$ cat src/rtl/load_store_unit.sv
// Purpose: memory-access stage; turns EX/MEM load/store controls into a req/ack data-bus transaction and formats load data.
// Latency: 2 stall cycles minimum (IDLE + one REQ), load data valid in DONE; a bus timeout ends the access after TIMEOUT_CYCLES REQ cycles.
// Backpressure: Stall_o freezes the upstream pipeline while an access is pending; mem_req_o and all bus outputs hold until mem_ack_i.
module load_store_unit #(
    parameter int TIMEOUT_CYCLES = 16,
    parameter int CNT_W          = 5
) (
    input  logic        clk_i,
    input  logic        rst_i,
    input  logic        MemRead_i,
    input  logic        MemWrite_i,
    input  logic [2:0]  funct3_i,
    input  logic [31:0] Addr_i,
    input  logic [31:0] StoreData_i,
    output logic        mem_req_o,
    output logic        mem_we_o,
    output logic [31:0] mem_addr_o,
    output logic [3:0]  mem_be_o,
    output logic [31:0] mem_wdata_o,
    input  logic        mem_ack_i,
    input  logic [31:0] mem_rdata_i,
    output logic [31:0] DataMemReadData_o,
    output logic        Stall_o,
    output logic        fault_o,
    output logic        bus_err_o
);

    typedef enum logic [1:0] {
        IDLE = 2'd0,
        REQ  = 2'd1,
        DONE = 2'd2
    } state_t;

    // A zero TIMEOUT_CYCLES means the slave is trusted to always answer.
    localparam bit               TIMEOUT_EN = (TIMEOUT_CYCLES != 0);
    localparam logic [CNT_W-1:0] CNT_LAST   = TIMEOUT_EN ? CNT_W'(TIMEOUT_CYCLES - 1) : '0;

    state_t           state_q;
    state_t           state_d;
    logic [CNT_W-1:0] cnt_q;
    logic [2:0]       ld_f3_q;
    logic [1:0]       ld_off_q;

    logic             access;
    logic             is_store;
    logic             f3_illegal;
    logic             misaligned;
    logic             launch;
    logic             ack_done;
    logic             timeout;
    logic [3:0]       be_d;
    logic [31:0]      wdata_d;
    logic [31:0]      rd_shift;
    logic [31:0]      load_fmt;

    // Decode the incoming request: legality of funct3 and natural alignment.
    always_comb begin
        access     = MemWrite_i | MemRead_i;
        is_store   = MemWrite_i;
        f3_illegal = 1'b1;
        misaligned = 1'b0;
        case (funct3_i)
            3'b000, 3'b001, 3'b010: f3_illegal = 1'b0;
            3'b100, 3'b101:         f3_illegal = is_store;   // unsigned forms exist only for loads
            default:                f3_illegal = 1'b1;
        endcase
        case (funct3_i[1:0])
            2'b01:   misaligned = Addr_i[0];
            2'b10:   misaligned = |Addr_i[1:0];
            default: misaligned = 1'b0;
        endcase
    end

    assign fault_o = access & (f3_illegal | misaligned);

    // Byte enables and lane-replicated store data for the access size.
    always_comb begin
        be_d    = 4'b0000;
        wdata_d = StoreData_i;
        case (funct3_i[1:0])
            2'b00: begin
                be_d    = 4'b0001 << Addr_i[1:0];
                wdata_d = {4{StoreData_i[7:0]}};
            end
            2'b01: begin
                be_d    = 4'b0011 << {Addr_i[1], 1'b0};
                wdata_d = {2{StoreData_i[15:0]}};
            end
            default: begin
                be_d    = 4'b1111;
                wdata_d = StoreData_i;
            end
        endcase
    end

    // Extract the addressed byte/half from the returned word and extend it.
    always_comb begin
        rd_shift = mem_rdata_i >> {ld_off_q, 3'b000};
        load_fmt = mem_rdata_i;
        case (ld_f3_q)
            3'b000:  load_fmt = {{24{rd_shift[7]}},  rd_shift[7:0]};
            3'b001:  load_fmt = {{16{rd_shift[15]}}, rd_shift[15:0]};
            3'b100:  load_fmt = {24'd0, rd_shift[7:0]};
            3'b101:  load_fmt = {16'd0, rd_shift[15:0]};
            default: load_fmt = mem_rdata_i;
        endcase
    end

    // Next-state and stall; ack takes priority over a coincident timeout.
    always_comb begin
        state_d  = state_q;
        launch   = 1'b0;
        ack_done = 1'b0;
        timeout  = 1'b0;
        Stall_o  = 1'b0;
        case (state_q)
            IDLE: begin
                if (access && !fault_o) begin
                    launch  = 1'b1;
                    Stall_o = 1'b1;
                    state_d = REQ;
                end
            end
            REQ: begin
                Stall_o = 1'b1;
                if (mem_ack_i) begin
                    ack_done = 1'b1;
                    state_d  = DONE;
                end else if (TIMEOUT_EN && (cnt_q == CNT_LAST)) begin
                    timeout = 1'b1;
                    state_d = DONE;
                end
            end
            DONE: begin
                state_d = IDLE;
            end
            default: begin
                state_d = IDLE;
            end
        endcase
    end

    // State register.
    always_ff @(posedge clk_i) begin
        if (rst_i) begin
            state_q <= IDLE;
        end else begin
            state_q <= state_d;
        end
    end

    // Bus outputs, load result, timeout counter and error pulse.
    always_ff @(posedge clk_i) begin
        if (rst_i) begin
            mem_req_o         <= 1'b0;
            mem_we_o          <= 1'b0;
            mem_addr_o        <= '0;
            mem_be_o          <= '0;
            mem_wdata_o       <= '0;
            DataMemReadData_o <= '0;
            bus_err_o         <= 1'b0;
            cnt_q             <= '0;
            ld_f3_q           <= '0;
            ld_off_q          <= '0;
        end else begin
            bus_err_o <= 1'b0;
            if (launch) begin
                mem_req_o   <= 1'b1;
                mem_we_o    <= is_store;
                mem_addr_o  <= {Addr_i[31:2], 2'b00};
                mem_be_o    <= be_d;
                mem_wdata_o <= wdata_d;
                ld_f3_q     <= funct3_i;
                ld_off_q    <= Addr_i[1:0];
                cnt_q       <= '0;
            end else if (ack_done) begin
                mem_req_o <= 1'b0;
                if (!mem_we_o) begin
                    DataMemReadData_o <= load_fmt;
                end
            end else if (timeout) begin
                mem_req_o <= 1'b0;
                bus_err_o <= 1'b1;
                if (!mem_we_o) begin
                    DataMemReadData_o <= '0;   // a dead slave yields zero rather than stale data
                end
            end else if (state_q == REQ) begin
                cnt_q <= cnt_q + CNT_W'(1);
            end
        end
    end

endmodule

$ cat config.mk
export PLATFORM = asap7
export DESIGN_NAME = load_store_unit
export DESIGN_NICKNAME = d
export VERILOG_FILES = /design/src/rtl/load_store_unit.sv
export SDC_FILE = /design/constraint.sdc
export NUM_CORES = 1
export LEC_CHECK = 0
export BUFFER_PORTS_ARGS = -buffer_cell BUFx2_ASAP7_75t_R
export CAP_MARGIN = 10
export CORE_MARGIN = 1.5
export CORE_UTILIZATION = 43
export CORNER = TC
export CTS_CLUSTER_DIAMETER = 15
export DETAILED_ROUTE_END_ITERATION = 12
export PLACE_DENSITY = 0.79
export REMOVE_ABC_BUFFERS = 1
export SKIP_LAST_GASP = 1
export SYNTH_ARGS = -nofsm -noshare
export SYNTH_HDL_FRONTEND = slang
export SYNTH_SLANG_ARGS = --single-unit
$ cat constraint.sdc
# times in ps, capacitances in fF
create_clock -name clk_i -period 765 [get_ports clk_i]
set_clock_uncertainty 10 [all_clocks]
set_input_delay 114.75 -clock clk_i [delete_from_list [all_inputs] [get_ports clk_i]]
set_output_delay 114.75 -clock clk_i [all_outputs]
set_load 2 [all_outputs]
* After elaboration in Yosys (flattened, before gate mapping)
Cells that the tools add are included.
Storage, ports and cells: bits of input ports 104, logic and storage cells 77, flip-flop bits (word level) 113, output and inout bits 105
Cells by class: bitwise logic cells 6, shift-type cells 3, reduce and logical (&&, ||, !) cells 16, add/sub/neg operators 1, equal/unequal tests 15, mux-type cells 25
Operator list (count):
- 32-bit 2-to-1 mux | 4
- 32-bit one-hot mux with 4 select lines | 1
- 32-bit one-hot mux with 2 select lines | 1
- 32-bit by 5-bit >> shifter with 16-bit output | 1
- 3-bit equality test, second input constant | 4
- 1-bit 2-to-1 mux | 11
- 4-bit one-hot mux with 2 select lines | 1
- 3-bit by 1-bit equality test with 1-bit output, second input constant | 2
- 3-bit logical NOT | 2
- 2-bit 2-to-1 mux | 3
- 2-bit inequality test, second input constant | 3
- 1-bit one-hot mux with 2 select lines | 3
- 2-bit OR reduction | 3
- 3-bit OR reduction | 2
- 5-bit by 1-bit adder with 5-bit output, second input constant | 1
- 5-bit by 4-bit equality test with 1-bit output, second input constant | 1
- 2-bit by 1-bit equality test with 1-bit output, second input constant | 2
- 2-bit logical NOT | 2
- 2-bit one-hot mux with 2 select lines | 1
- 4-bit AND reduction | 1
- 1-bit by 2-bit << shifter with 4-bit output, first input constant | 1
- 2-bit by 2-bit << shifter with 4-bit output, first input constant | 1
- 3-bit by 2-bit equality test with 1-bit output, second input constant | 1
- 3-bit inequality test, second input constant | 1
- other kinds (10) | 13

* Longest topological paths before layout
depth in word-level cells 11, gate-level depth with buffers 7, depth with buffers taken out 5

* Worst setup path after synthesis
Ideal clock, no wire load.
kind in2out, from input funct3_i[0], to output Stall_o, arrival 256.3 ps, path buffers 2, slack 383.9 ps, required time 640.2 ps, stages on the path 5, path through OR4x1 NAND2x1 BUFx3 BUFx3 AO21x1
On the way: cells in the longest elaborated chain, start to end 9
RTL lines:
- start: declaration | RTL line 12 | input logic [2:0] funct3_i,
- 3-bit by 1-bit equality test with 1-bit output (tied with other cells) | RTL line 62 | case (funct3_i)
- 3-bit OR reduction / 2-bit OR reduction (equally long branches) | RTL line 62
- 1-bit one-hot mux with 2 select lines | RTL line 62
- 1-bit bitwise OR * | RTL line 74 | assign fault_o = access & (f3_illegal | misaligned);
- 1-bit AND * | RTL line 74
- 1-bit logical NOT * | RTL line 118 | if (access && !fault_o) begin
- 1-bit logical AND * | RTL line 118
- 1-bit 2-to-1 mux * | RTL line 118
- 1-bit one-hot mux with 2 select lines * | RTL line 116 | case (state_q)
- end: declaration | RTL line 23 | output logic Stall_o,
Every way passes the cells marked *; elsewhere a longest branch is shown, timed or not.

* Worst setup path in the final report
from register ld_off_q[0], to register DataMemReadData_o[30]
On the way: cells in the longest elaborated chain, start to end 4
RTL lines:
- start: declaration | RTL line 42 | logic [1:0] ld_off_q;
- start signal: assignment | RTL line 174 | ld_off_q <= Addr_i[1:0];
- 32-bit by 5-bit >> shifter with 16-bit output | RTL line 98 | rd_shift = mem_rdata_i >> {ld_off_q, 3'b000};
- 32-bit one-hot mux with 4 select lines | RTL line 100 | case (ld_f3_q)
- 32-bit 2-to-1 mux | RTL line 178 | if (!mem_we_o) begin
- 32-bit 2-to-1 mux | RTL line 176 | end else if (ack_done) begin
- end signal: assignment | RTL line 179 | DataMemReadData_o <= load_fmt;
- end: declaration | RTL line 22 | output logic [31:0] DataMemReadData_o,
Every way passes these cells. The select of a mux whose other input is x is not followed. A chain may end at the register's enable or synchronous reset.

==> flow_metrics.py <==
metrics = {
    "cells_and_area": {
        "final_common_cell": "BUFx2",
        "nets": 938,
        "antennaDiodeCount": 0,
        "fill_cells": 1016,
        "final_cells": 949,
        "area_growth_pct": 23.4,
        "final_cell_mix": "BUFx2 (206), INVx1 (116), AO21x1 (114)",
        "layout-drive-gt1-share_pct": 47.9,
    },
    "die": {
        "die_y_um": 16.9,
        "io_pins": 209,
        "dieArea_um2": 287,
        "fp.coreArea_um2": 191,
        "initial_core_util_pct": 43.7,
        "rows": 51,
        "die_width_um": 16.9,
    },
    "logic_synthesis": {
        "synth_area_per_cell_um2": 0.126,
        "yosysWarnings": 1,
        "synthCells": 663,
        "yosysSeqAreaShare_pct": 39.5,
        "ys_seq_elements": 113,
        "synthesis.area_um2": 83.5,
        "yosys.cell_types.count": 34,
    },
    "placed_design": {
        "gp_congestion": 0.565,
        "dp_hpwl_mm": 1.54,
        "dp_cells": 917,
        "io_buffers": 206,
    },
    "clock_tree": {
        "cts_buffers": 17,
        "post-cts-setup-buffers": 0,
        "cts-root-buf": "BUFx4",
        "numClockSinks": 113,
        "cts_tree": "built",
        "hold_buffers": 0,
        "clkTransAtPathRegs_ps": 15,
        "post_cts_resized": 0,
        "clk_path_buf_depth": 2,
        "htreeDepth": 4,
        "clk_latency_ps": 83,
    },
    "sta": {
        "fmax_mhz": 2100,
        "setup_violations": 0,
        "max_slew_margin_pct": 20.7,
        "fin_setup_tns_ps": 0,
        "drv_slew": 0,
        "rsz0062_at_grt": "false",
        "worst_slew_pin_slew_ps": 254,
        "fin_crit_sh_pct": 62.3,
        "hold_viol_final": 0,
        "period_needed_ps": 476,
    },
    "worst_setup_path": {
        "path_cells": "INVx1 > AOI211x1 > OAI21x1 > AND5x2 > AO221x2",
        "start_kind": "flip-flop",
        "crit_buf_inv": 1,
        "worstSetupEndpointType": "flip-flop",
        "r2r_slack_ps": 289,
        "cp_slowest_stage_delay_ps": 138,
        "crit_required_ps": 823,
        "worst-path-max-fanout": 31,
        "cp.arrival_ps": 535,
        "crit_family": "buffers and inverters",
        "cp_slowest_cell": "INVx1",
        "worstSetupPathType": "flip-flop to flip-flop",
    },
    "run": {
        "drv_cap": 0,
    },
    "detailed_routing": {
        "drtIter0Drc": 255,
        "post_drt_wl_per_cell_um": 2.29,
        "drt_first_pass_iters": 6,
        "vias_per_cell": 7.35,
        "totalWireLength_mm": 2.18,
        "ant_nets": 0,
        "via_count": 6978,
        "drc_errors": 0,
    },
    "global_routing": {
        "grt_overflow": 0,
        "grt_pass1_wl_mm": 3.28,
        "grt_pass1_vias": 6311,
        "grt_max_degree": 76,
        "grt_usage_pct": 8.92,
    },
    "power_and_ir_drop": {
        "ir_worst_vdd_v": 0.00208,
        "power_leakage_uw": 0.0934,
        "power_per_cell_area_nw_per_um2": 5260,
    },
    "worst_hold_path": {
        "hold_class": "flip-flop to flip-flop",
    },
    "run_status": {
        "outcome": "completed",
    },
}
[final cells by class]
| cell class | instances | area, um2 | area share, % |
|---|---|---|---|
| Sequential cell | 113 | 33.0 | 32.0 |
| Inverter | 118 | 5.19 | 5.04 |
| Timing Repair Buffer | 209 | 15.3 | 14.8 |
| Tie cell | 2 | 0.0875 | 0.0849 |
| Clock buffer | 22 | 4.86 | 4.71 |
| Multi-Input combinational cell | 373 | 40.5 | 39.3 |
| Clock inverter | 10 | 1.21 | 1.17 |
| Tap cell | 102 | 2.97 | 2.89 |
[cell families after synthesis]
kind of cell,Yosys count,synth area share (%)
and+or+nand+nor,93,10.5
other,1,0.0524
buffers and inverters,176,12.0
AOI/OAI and AO/OA,280,37.9
DFF,113,39.5
[report_power, final]
part | total [uW] | switching (uW) | internal [uW]
clock network | 227 | 86.0 | 141
logic | 112 | 55.2 | 56.9
registers | 202 | 7.74 | 194
[synthesized netlist by cell type]
library cell / n / area, um2
INVx1: 117 / 5.12
AO21x1: 114 / 9.97
DFFHQNx1: 113 / 33.0
OA211x2: 83 / 9.68
BUFx2: 36 / 2.62
AND2x2: 29 / 2.54
AND3x1: 19 / 1.66
BUFx3: 17 / 1.49
NAND2x1: 14 / 1.22
AO221x1: 12 / 1.75
OAI21x1: 12 / 1.40
OA21x2: 11 / 1.12
AO221x2: 10 / 1.60
NOR2x1: 10 / 0.875
AO222x2: 8 / 1.40
AO32x1: 8 / 0.933
AO22x2: 7 / 1.02
AOI221x1: 6 / 1.22
OR2x2: 6 / 0.525
AOI211x1: 5 / 0.875
BUFx6f: 5 / 0.729
OR3x1: 5 / 0.437
OR4x1: 3 / 0.306
AND2x4: 2 / 0.292
AOI21x1: 2 / 0.233
AND4x2: 1 / 0.117
AND5x2: 1 / 0.292
AO211x2: 1 / 0.233
INVx2: 1 / 0.0583
NOR2x2: 1 / 0.146
NOR3x2: 1 / 0.292
OA31x2: 1 / 0.219
OR3x2: 1 / 0.102
TIELOx1: 1 / 0.0437
[flip-flops by register name, summed over array words and instances (netlist names)]
register           cells
DataMemReadData_o     32
bus_err_o              1
cnt_q                  5
ld_f3_q                3
ld_off_q               2
mem_addr_o            30
mem_be_o               4
mem_req_o              1
mem_wdata_o           32
mem_we_o               1
state_q                2
[stage by stage]
step / setup WS (ps) / instance area, um2 / hold WS [ps] / util, % / power [uW]
floorplan: 132 / 78.7 / 46.5 / - / 283
global placement: 279 / 97.0 / 48.9 / 50.7 / 319
detailed placement: 280 / 97.0 / 50.1 / 50.7 / 319
CTS: 292 / 103 / 49.7 / 53.9 / 544
global route: 266 / 103 / 46.8 / 53.9 / 555
finish: 289 / 103 / 50.7 / 53.9 / 542
[final timing paths]
path                            start                                  to  cells past startpoint
max          ld_off_q[0]$_SDFFE_PP0P_  DataMemReadData_o[30]$_SDFFE_PP0P_                      5
min             cnt_q[4]$_SDFFE_PP0P_                bus_err_o$_SDFF_PP0_                      1
max reg2reg  ld_off_q[0]$_SDFFE_PP0P_  DataMemReadData_o[30]$_SDFFE_PP0P_                      5
min reg2reg     cnt_q[4]$_SDFFE_PP0P_                bus_err_o$_SDFF_PP0_                      1
[per-layer routing]
metal / share of wire (%) / up-vias / track usage, % / wire length, um
M2: 35 / 3574 / 20.3 / 768
M1: - / 2672 / - / -
M5: 4.5 / 2 / 2.73 / 99
M6: 0.046 / 0 / 0 / 1
M7: 0 / - / 0 / 0
M3: 41 / 611 / 15.0 / 893
M4: 19 / 119 / 6.32 / 414
Note: power is estimated with default switching activity, not from simulation.
